## config.mk

```make
export PLATFORM = ihp-sg13g2
export DESIGN_NAME = reg7_deserializer
export DESIGN_NICKNAME = d
export VERILOG_FILES = /design/src/rtl/reg7_deserializer.sv
export SDC_FILE = /design/constraint.sdc
export NUM_CORES = 1
export LEC_CHECK = 0
export ABC_AREA = 1
export BUFFER_PORTS_ARGS = -buffer_cell sg13g2_buf_2
export CAP_MARGIN = 10
export CORE_MARGIN = 20
export CORE_UTILIZATION = 40
export DETAILED_ROUTE_END_ITERATION = 6
export SKIP_LAST_GASP = 1
export SYNTH_ARGS = -nofsm -noshare
export SYNTH_HDL_FRONTEND = slang
export SYNTH_SLANG_ARGS = --single-unit
```

## constraint.sdc

```tcl
create_clock -name clk -period 0.9 [get_ports clk]
set_clock_uncertainty 0.05 [all_clocks]
set_input_delay 0.09 -clock clk [delete_from_list [all_inputs] [get_ports clk]]
set_output_delay 0.09 -clock clk [all_outputs]
set_load 0.01 [all_outputs]
```

## src/rtl/reg7_deserializer.sv

```systemverilog
// Framed LSB-first serial receiver assembling WIDTH-bit words into a valid/ready holding register.
// Optional even-parity bit between data and stop is built when REG7_PARITY_EN is defined.
module reg7_deserializer #(
    parameter int WIDTH = 7
) (
    input  logic             clk,
    input  logic             reset,
    input  logic             bit_en,
    input  logic             sdi,
    input  logic             word_ready,
    output logic [WIDTH-1:0] word_out,
    output logic             word_valid,
    output logic             busy,
    output logic             framing_err,
    output logic             parity_err,
    output logic             overrun
);

    localparam int CW = $clog2(WIDTH);

    typedef enum logic [1:0] {
        IDLE,
        DATA,
`ifdef REG7_PARITY_EN
        PARITY,
`endif
        STOP
    } state_t;

    state_t           state, state_nx;
    logic [CW-1:0]    cnt, cnt_nx;
    logic [WIDTH-1:0] shreg, shreg_nx;
    logic [WIDTH-1:0] word_nx;
    logic             valid_nx;
    logic             ferr_nx, ovr_nx;
    logic             good;
`ifdef REG7_PARITY_EN
    logic             par_bit, par_nx;
    logic             perr_nx;
`endif

    always_ff @(posedge clk or posedge reset) begin
        if (reset) begin
            state       <= IDLE;
            cnt         <= '0;
            shreg       <= '0;
            word_out    <= '0;
            word_valid  <= 1'b0;
            busy        <= 1'b0;
            framing_err <= 1'b0;
            overrun     <= 1'b0;
        end else begin
            state       <= state_nx;
            cnt         <= cnt_nx;
            shreg       <= shreg_nx;
            word_out    <= word_nx;
            word_valid  <= valid_nx;
            busy        <= (state_nx != IDLE);
            framing_err <= ferr_nx;
            overrun     <= ovr_nx;
        end
    end

`ifdef REG7_PARITY_EN
    always_ff @(posedge clk or posedge reset) begin
        if (reset) begin
            par_bit    <= 1'b0;
            parity_err <= 1'b0;
        end else begin
            par_bit    <= par_nx;
            parity_err <= perr_nx;
        end
    end
`else
    assign parity_err = 1'b0;
`endif

    always_comb begin
        state_nx = state;
        cnt_nx   = cnt;
        shreg_nx = shreg;
        word_nx  = word_out;
        valid_nx = word_valid;
        ferr_nx  = 1'b0;
        ovr_nx   = 1'b0;
        good     = 1'b0;
`ifdef REG7_PARITY_EN
        par_nx   = par_bit;
        perr_nx  = 1'b0;
`endif

        if (word_valid && word_ready)
            valid_nx = 1'b0;

        if (bit_en) begin
            case (state)
                IDLE: begin
                    if (!sdi) begin
                        state_nx = DATA;
                        cnt_nx   = '0;
                    end
                end
                DATA: begin
                    shreg_nx = {sdi, shreg[WIDTH-1:1]};
                    if (cnt == CW'(WIDTH-1)) begin
                        cnt_nx = '0;
`ifdef REG7_PARITY_EN
                        state_nx = PARITY;
`else
                        state_nx = STOP;
`endif
                    end else begin
                        cnt_nx = cnt + CW'(1);
                    end
                end
`ifdef REG7_PARITY_EN
                PARITY: begin
                    par_nx   = sdi;
                    state_nx = STOP;
                end
`endif
                STOP: begin
                    state_nx = IDLE;
                    if (!sdi)
                        ferr_nx = 1'b1;
`ifdef REG7_PARITY_EN
                    else if ((^shreg) ^ par_bit)
                        perr_nx = 1'b1;
`endif
                    else
                        good = 1'b1;
                end
                default: state_nx = IDLE;
            endcase
        end

        // A same-edge acceptance frees the holding register for the new word.
        if (good) begin
            if (!word_valid || word_ready) begin
                word_nx  = shreg;
                valid_nx = 1'b1;
            end else begin
                ovr_nx = 1'b1;
            end
        end
    end

endmodule
```

==> results.cfg, run 1 <==
[worst_setup_path]
cp-start-kind = flop
crit_arrival_ns = 0.87
cp.required_ns = 0.92
cp_max_fo = 6
cp-end-kind = flop
critPathKind = flop to flop

[timing]
fin_ws_ns = 0.0529
period_needed_ns = 0.847
drv_fanout = 0
slew_viol_final = 0
max_freq_ghz = 1.18
slew_headroom_pct = 93.5
tightest_slew_ns = 0.162
rsz0062_at_grt = true
hold_violations = 0
timing.final.crit_share_pct = 94.1
finalSetupViolCount = 0

[cells_and_area]
n_antenna_cell = 0
drive_gt1_share_pct = 29.7
area_delta_synth_final_pct = 18.7
fillers = 256
nets = 144
finish.utilization_pct = 50.2
seq_area_sq_mm = 0.00113
multi_input_area_sq_um = 550

[logic_synthesis]
synth_top_cell_area_share_pct = 62.1
yosysTopAreaCell = dfrbpq_1
synthFlopType = dfrbpq_1
yosys-top-cells-area = dfrbpq_1, nand2_1, o21ai_1
syn_nets = 112
ys_seq_area_share_pct = 62.1
yosys-top-cells-count = nand2_1, dfrbpq_1, inv_1
syn_area_sq_mm = 0.00181
synth_seq_cells = 23
synthCells = 107
synth_warnings = 1
synth_cell_type_count = 20
synthMostInstantiatedCell = nand2_1
syn_area_per_cell_sq_um = 17.0

[grt]
antenna_found_initial = 0
gr-total-overflow = 0
grt_usage_pct = 3.65
first_global_vias = 776
grt_pass1_wl_microns = 4390
grt_max_degree = 9

[detailed_routing]
firstDrtPassIters = 4
drt-total-wl_microns = 2730
via_per_inst = 5.20
routed-wl-metal3_microns = 1160
drtAntennaViolNets = 0
metal4_length_microns = 45
drt-metal2-wl_microns = 1520
drtIter0Drc = 28
drc = 0
avgRoutedWirePerCell_microns = 19.8
vias = 717

[clocking]
hold_buffers = 0
clkLatencyLatePin_ns = 0.20
cts_tree = built
root_buffer = buf_2
clk_pin_slew_ns = 0.06
numClockSinks = 23
numCtsBuffers = 5
htree_levels = 2
cts_buffer_depth = 2

[power_and_ir_drop]
pwr-share-comb_pct = 21.6
ir_drop_mv = 9.02
p_switching_mw = 0.626
sw_frac_of_total_pct = 22.6
leakagePower_nw = 144
p_int_mw = 2.14
p_clk_share_pct = 11.4
p_per_area_mw_per_mm2 = 1290
seq_power_share_pct = 67.1

[run_status]
status = finished clean

[min_path]
holdCritPathClass = input port to flop

[die]
die-area_sq_mm = 0.0115
taps = 0
die_x_microns = 107
io_pins = 17
core_area_sq_mm = 0.00429
die_y_microns = 107
rows = 17
initial_utilization_pct = 42.3

[place]
dpl.hpwl_microns = 2130
portBuffers = 15
dp_slack_ns = 0.0421
routabilityCongestion = 0.470

[flow_run]
drv_cap = 0
[per-stage QoR]
stage	cell area [sq um]	hold slack, ns	setup TNS [ns]	power (mW)	instances
after floorplan	1810	0.131	0	2.23	107
after global placement	2020	0.227	0	2.37	127
after detailed placement	2020	0.231	0	2.38	127
after CTS	2070	0.0162	0	2.69	133
after global routing	2150	0.0142	-0.0586	2.92	138
final	2150	0.0269	0	2.77	138
[routing by layer]
| metal | part of all wire (%) | up-vias | GRT usage (%) |
|---|---|---|---|
| Metal4 | 1.7 | 0 | 0 |
| Metal1 | - | 406 | - |
| Metal5 | 0 | - | 0 |
| Metal3 | 43 | 12 | 6.02 |
| Metal2 | 56 | 299 | 8.96 |
[worst paths after layout]
kind                                   from          end  slack (ns)  cells past startpoint
max in group asynchronous             reset  word_out[0]        0.45                      4
worst max-delay path               state[1]     shreg[0]        0.05                      6
worst min-delay path                 bit_en  framing_err        0.03                      3
worst max register to register     state[1]     shreg[0]        0.05                      6
worst min register to register  word_out[2]  word_out[2]        0.24                      2
min in group asynchronous             reset       cnt[0]        0.12                      2
[cell type report]
type,count,share of cell area [%]
Inverter,17,4.63
Sequential cell,23,52.5
Clock inverter,1,0.253
Tie cell,1,0.337
Multi-Input combinational cell,63,25.5
Timing Repair Buffer,28,14.7
Clock buffer,5,2.11
[state kept, by name, summed over array words and instances, names as in the netlist]
name / cells
overrun: 1
framing_err: 1
state: 2
busy: 1
word_out: 7
word_valid: 1
shreg: 7
cnt: 3
[cells in the final DEF (no fill, tap or decap)]
master	netlist	final
nor2_1	6	6
and2_1	1	1
inv_2	1	1
nor2_2	2	2
nor2b_1	3	3
a21oi_1	1	1
dfrbpq_2	0	2
xor2_1	1	1
dfrbpq_1	23	21
o21ai_1	14	14
inv_4	1	1
nand2_2	4	8
a21o_1	1	1
nand3_1	3	3
buf_8	1	5
nand2b_1	2	2
buf_2	0	22
buf_1	1	6
inv_1	15	16
nand2_1	25	21
tielo	1	1
[cell families (layout without fill, tap and decap cells)]
| group | count (synthesis) | in the layout | synth area share (%) |
|---|---|---|---|
| AND/OR/NAND/NOR | 46 | 46 | 20.5 |
| flip-flops | 23 | 23 | 62.1 |
| buffers and inverters | 20 | 51 | 8.00 |
| AO/OA/AOI/OAI | 16 | 16 | 8.20 |
| other | 1 | 1 | 0.400 |
| XOR/XNOR | 1 | 1 | 0.800 |
[power groups by stage]
| stage | Clock, mW | Sequential (mW) | Combinational (mW) |
|---|---|---|---|
| floorplan | 0 | 1.85 | 0.386 |
| global placement | 0 | 1.86 | 0.507 |
| detailed placement | 0 | 1.87 | 0.516 |
| CTS | 0.331 | 1.84 | 0.518 |
| global route | 0.371 | 1.87 | 0.679 |
| finish | 0.314 | 1.86 | 0.598 |
[critical path, stage by stage (launching register included)]
cell and delay (ns):
dfrbpq_2 0.21, inv_2 0.03, nand2_2 0.06, nor2_2 0.15
buf_8 0.12, nand2_1 0.05, o21ai_1 0.04
[repair_timing]
action                                  CTS  global route
resized for setup                         0             9
endpoints found under the setup margin    0            14
setup buffers                             0             5
Power figures use the tool's default switching activity.
==> run 2: changes to the inputs <==
--- a/config.mk
+++ b/config.mk
@@ -6,11 +6,12 @@
 export NUM_CORES = 1
 export LEC_CHECK = 0
 export ABC_AREA = 1
-export BUFFER_PORTS_ARGS = -buffer_cell sg13g2_buf_2
+export BUFFER_PORTS_ARGS = -buffer_cell sg13g2_buf_4
 export CAP_MARGIN = 10
 export CORE_MARGIN = 20
 export CORE_UTILIZATION = 40
 export DETAILED_ROUTE_END_ITERATION = 6
+export HOLD_SLACK_MARGIN = 0.08
 export SKIP_LAST_GASP = 1
 export SYNTH_ARGS = -nofsm -noshare
 export SYNTH_HDL_FRONTEND = slang
==> run 2 against run 1 <==
  * Fmax increased by 2.8%
  * Routed wire length increased by 1.2%
  * Cell count decreased by 1.4%
  * Total power decreased by 1.7%
  * Hold slack got worse by 0.015 ns
  * Cell area decreased by 0.51%
  * Combinational power decreased by 7.0%
  * Setup slack improved by 0.023 ns
  * Register-to-register slack improved by 0.02 ns
  * Critical endpoint is now shreg[5]
  * Largest power group unchanged
==> results.cfg, run 2 (synthesis results as in run 1) <==
[run_status]
status = finished clean

[place]
dp_slack_ns = 0.0778
placed_cells = 128
dpl.hpwl_microns = 2170
routabilityCongestion = 0.468
placed_area_sq_mm = 0.00206
portBuffers = 15

[cells_and_area]
fin_area_sq_mm = 0.00214
final_cell_count_no_fill = 136
top_regs = shreg x7, word_out x7, cnt x3
finish.utilization_pct = 50.0
layout_common_cells = nand2_1, dfrbpq_1, buf_4
final_common_cell = nand2_1
n_antenna_cell = 0
drive_gt1_share_pct = 25.7
nets = 142
area_delta_synth_final_pct = 18.1

[worst_setup_path]
cp_num_cells = 6
critPathMaxStageDelay_ns = 0.22
cp-end-kind = flop
cp-start-kind = flop
reg2reg_depth = 6
crit_family = flip-flops
crit_slowest_cell = dfrbpq_2
path_cells = inv_2 -> nand2_2 -> nor2_2 -> buf_1 -> nand2_1 -> o21ai_1
cp.required_ns = 0.91
cp_max_fo = 4
critPathKind = flop to flop
path_buf_inv = 2
crit_arrival_ns = 0.84

[detailed_routing]
drtIter0Drc = 26
avgRoutedWirePerCell_microns = 20.3
vias = 671
firstDrtPassIters = 2
drc = 0
drtAntennaViolNets = 0
via_per_inst = 4.93
drt-total-wl_microns = 2760

[die]
die_y_microns = 107
rows = 17
io_pins = 17
core_area_sq_mm = 0.00429
initial_utilization_pct = 42.3
die-area_sq_mm = 0.0115
die_x_microns = 107
taps = 0

[timing]
whs_ns = 0.0121
max_freq_ghz = 1.21
period_needed_ns = 0.824
fin_setup_tns_ns = 0
slew_headroom_pct = 93.0
fin_ws_ns = 0.0760
timing.final.crit_share_pct = 91.6
finalSetupViolCount = 0
tightest_slew_ns = 0.177
slew_viol_final = 0
drv_fanout = 0
hold_violations = 0

[clocking]
clk_pin_slew_ns = 0.07
cts_tree = built
cts_buffer_depth = 2
root_buffer = buf_2
numCtsBuffers = 5
htree_levels = 2
clkLatencyLatePin_ns = 0.20
numClockSinks = 23

[power_and_ir_drop]
p_total_mw = 2.72
leakagePower_nw = 144
ir_drop_mv = 6.49
p_per_area_mw_per_mm2 = 1270

[grt]
grt_usage_pct = 3.82
grt_max_degree = 9
gr-total-overflow = 0
grt_pass1_wl_microns = 4490
antenna_found_initial = 0
first_global_vias = 739

[min_path]
holdPathStages = 3
holdCritPathClass = input port to flop

[flow_run]
drv_cap = 0
-- run 2: routing by layer --
layer / share of wire, % / global-route usage [%] / routed length (microns) / vias to the layer above
Metal4: 0.36 / 0 / 10 / 0
Metal5: 0 / 0 / 0 / -
Metal2: 59 / 10.1 / 1640 / 266
Metal1: - / - / - / 403
Metal3: 40 / 5.76 / 1110 / 2
-- run 2: worst min-delay path, delay by kind of cell --
family                 cells  cell delay, ns
AO/OA/AOI/OAI              1            0.04
AND/OR/NAND/NOR            1            0.04
buffers and inverters      1            0.06
-- run 2: layout make-up --
cell class | instances | area [sq um]
clock buffer | 5 | 45.4
clock inverter | 1 | 5.44
fill | 254 | 2140
inverter | 17 | 99.8
multi-input combinational | 63 | 539
sequential | 23 | 1130
tie | 1 | 7.26
timing repair buffer | 26 | 316
-- run 2: report_power, final --
part / total, mW / switching [mW] / internal (mW)
clock: 0.325 / 0.210 / 0.115
sequential: 1.84 / 0.102 / 1.74
combinational: 0.556 / 0.301 / 0.255
total: 2.72 / 0.612 / 2.11
-- run 2: repair_timing --
item | 4_1_cts | 5_1_grt
hold endpoints to repair | 4 | 5
setup buffers | 0 | 2
setup endpoints to repair | 0 | 12
gates resized for setup | 0 | 6
-- run 2: worst paths after layout --
| path | startpoint | slack (ns) | to |
|---|---|---|---|
| max | state[1] | 0.08 | shreg[5] |
| min | sdi | 0.01 | shreg[6] |
| max reg2reg | state[1] | 0.08 | shreg[5] |
| min reg2reg | shreg[3] | 0.24 | shreg[2] |
| max in group asynchronous | reset | 0.40 | word_out[0] |
| min in group asynchronous | reset | 0.14 | shreg[4] |
==> run 3: changes to the inputs <==
--- a/config.mk
+++ b/config.mk
@@ -8,10 +8,13 @@
 export ABC_AREA = 1
 export BUFFER_PORTS_ARGS = -buffer_cell sg13g2_buf_4
 export CAP_MARGIN = 10
+export CELL_PAD_IN_SITES_DETAIL_PLACEMENT = 0
+export CELL_PAD_IN_SITES_GLOBAL_PLACEMENT = 2
 export CORE_MARGIN = 20
-export CORE_UTILIZATION = 40
+export CORE_UTILIZATION = 36
 export DETAILED_ROUTE_END_ITERATION = 6
 export HOLD_SLACK_MARGIN = 0.08
+export PLACE_DENSITY_LB_ADDON = 0.1
 export SKIP_LAST_GASP = 1
 export SYNTH_ARGS = -nofsm -noshare
 export SYNTH_HDL_FRONTEND = slang
==> run 3 against run 2 <==
  * Flip-flop and latch count unchanged
  * Utilization decreased by 4.7 points
  * First-iteration DRC count decreased by 3.8%
  * Setup slack got worse by 0.031 ns
  * Combinational power decreased by 4.5%
  * Fmax decreased by 3.6%
  * Total power increased by 3.2%
  * Non-clock buffer count decreased by 2
  * Critical path type unchanged
==> results.cfg, run 3 (synthesis results as in run 1) <==
[grt]
grt_max_degree = 9
grt_usage_pct = 3.66
first_global_vias = 810
antenna_found_initial = 0
gr-total-overflow = 0
grt_pass1_wl_microns = 4800

[detailed_routing]
firstDrtPassIters = 3
via_per_inst = 5.51
drtIter0Drc = 25
drc = 0
vias = 739
metal4_length_microns = 26
drtAntennaViolNets = 0
routed-wl-metal3_microns = 1390
drt-metal2-wl_microns = 1360
avgRoutedWirePerCell_microns = 20.7
drt-total-wl_microns = 2780

[cells_and_area]
seq_area_sq_mm = 0.00113
n_antenna_cell = 0
nets = 140
fillers = 301
multi_input_area_sq_um = 539
drive_gt1_share_pct = 26.1
area_delta_synth_final_pct = 19.8
top_regs = shreg x7, word_out x7, cnt x3
final_common_cell = nand2_1
layout_common_cells = nand2_1, dfrbpq_1, buf_4

[die]
die_y_microns = 111
taps = 0
rows = 18
core_area_sq_mm = 0.00480
die_x_microns = 111
io_pins = 17
die-area_sq_mm = 0.0123
initial_utilization_pct = 37.8

[flow_run]
drv_cap = 0

[clocking]
cts_tree = built
htree_levels = 2
cts_buffer_depth = 2
root_buffer = buf_4
hold_buffers = 1
clk_pin_slew_ns = 0.04
clkLatencyLatePin_ns = 0.19
numClockSinks = 23
numCtsBuffers = 5

[timing]
whs_ns = 0.0245
rsz0062_at_grt = true
tightest_slew_ns = 0.223
slew_viol_final = 0
max_freq_ghz = 1.17
timing.final.crit_share_pct = 95.0
hold_violations = 0
slew_headroom_pct = 91.1
fin_setup_tns_ns = 0
period_needed_ns = 0.855
finalSetupViolCount = 0
drv_fanout = 0

[worst_setup_path]
cp-start-kind = flop
critPathKind = flop to flop
crit_arrival_ns = 0.87
path_buf_inv = 2
crit_family = simple AND/OR/NAND/NOR gates
cp_max_fo = 4
cp-end-kind = flop
crit_top_cell = nand2_2
path_cells = inv_4 -> nand2_2 -> nor2_2 -> nand2_2 -> buf_1 -> o21ai_1
critPathMaxStageDelay_ns = 0.21
crit_slowest_cell = dfrbpq_1
cp.required_ns = 0.92

[place]
routabilityCongestion = 0.474
portBuffers = 15
dpl.hpwl_microns = 2130

[min_path]
holdCritPathClass = input port to flop

[power_and_ir_drop]
p_per_area_mw_per_mm2 = 1290
ir_drop_mv = 7.84
leakagePower_nw = 174

[run_status]
status = finished clean
run 3: changes by cell type in the layout (fill, tap and decap cells not counted):
cell | previous run | this run
dfrbpq_2 | 2 | 1
dfrbpq_1 | 21 | 22
buf_1 | 7 | 3
buf_2 | 7 | 3
buf_8 | 0 | 1
dlygate4sd3_1 | 0 | 1
buf_4 | 17 | 21
run 3: worst register-to-register path, stage delays in order, from the launching register on:
cell and delay, ns:
dfrbpq_1 0.21, inv_4 0.04, nand2_2 0.05, nor2_2 0.08, nand2_2 0.08, buf_1 0.11
o21ai_1 0.10
run 3: repair_timing:
action                     4_1_cts  5_1_grt
setup endpoints to repair        0       10
resized for setup                0        3
hold endpoints to repair         3        2
setup buffers                    0        1
run 3: final cells by class:
| type | instances | share of cell area [%] |
|---|---|---|
| clock buffer | 5 | 3.34 |
| tie | 1 | 0.334 |
| timing repair buffer | 24 | 14.8 |
| sequential | 23 | 51.9 |
| inverter | 17 | 4.59 |
| multi-input combinational | 63 | 24.8 |
| clock inverter | 1 | 0.250 |
run 3: metrics by stage:
stage	std cells	utilization [%]	worst slack (ns)	power, mW	cell area, sq um
finish	134	45.3	0.0448	2.81	2170
global route	134	45.3	-0.0312	2.98	2170
CTS	133	45.0	0.00235	2.82	2160
detailed placement	126	43.0	0.0282	2.39	2060
global placement	126	43.0	0.0466	2.39	2060
floorplan	107	-	0.150	2.23	1810
run 3: report_power, final:
part           internal [mW]  switching, mW  total (mW)
Combinational          0.244          0.287       0.531
Clock                  0.208          0.219       0.427
Sequential              1.75          0.104        1.85
Total                   2.20          0.610        2.81
run 3: per-layer routing:
metal | GRT usage [%] | vias up | share of wire, %
Metal5 | 0 | - | 0
Metal4 | 0 | 0 | 0.94
Metal3 | 5.99 | 6 | 50
Metal2 | 9.04 | 334 | 49
Metal1 | - | 399 | -
run 3: final timing paths:
kind / startpoint / to / slack (ns) / cells after the start
setup / recovery: state[0] / word_out[5] / 0.04 / 6
hold / removal: bit_en / framing_err / 0.02 / 3
setup reg to reg: state[0] / word_out[5] / 0.04 / 6
hold reg to reg: shreg[4] / shreg[3] / 0.24 / 2
max in group asynchronous: reset / shreg[4] / 0.45 / 3
min in group asynchronous: reset / shreg[0] / 0.15 / 3
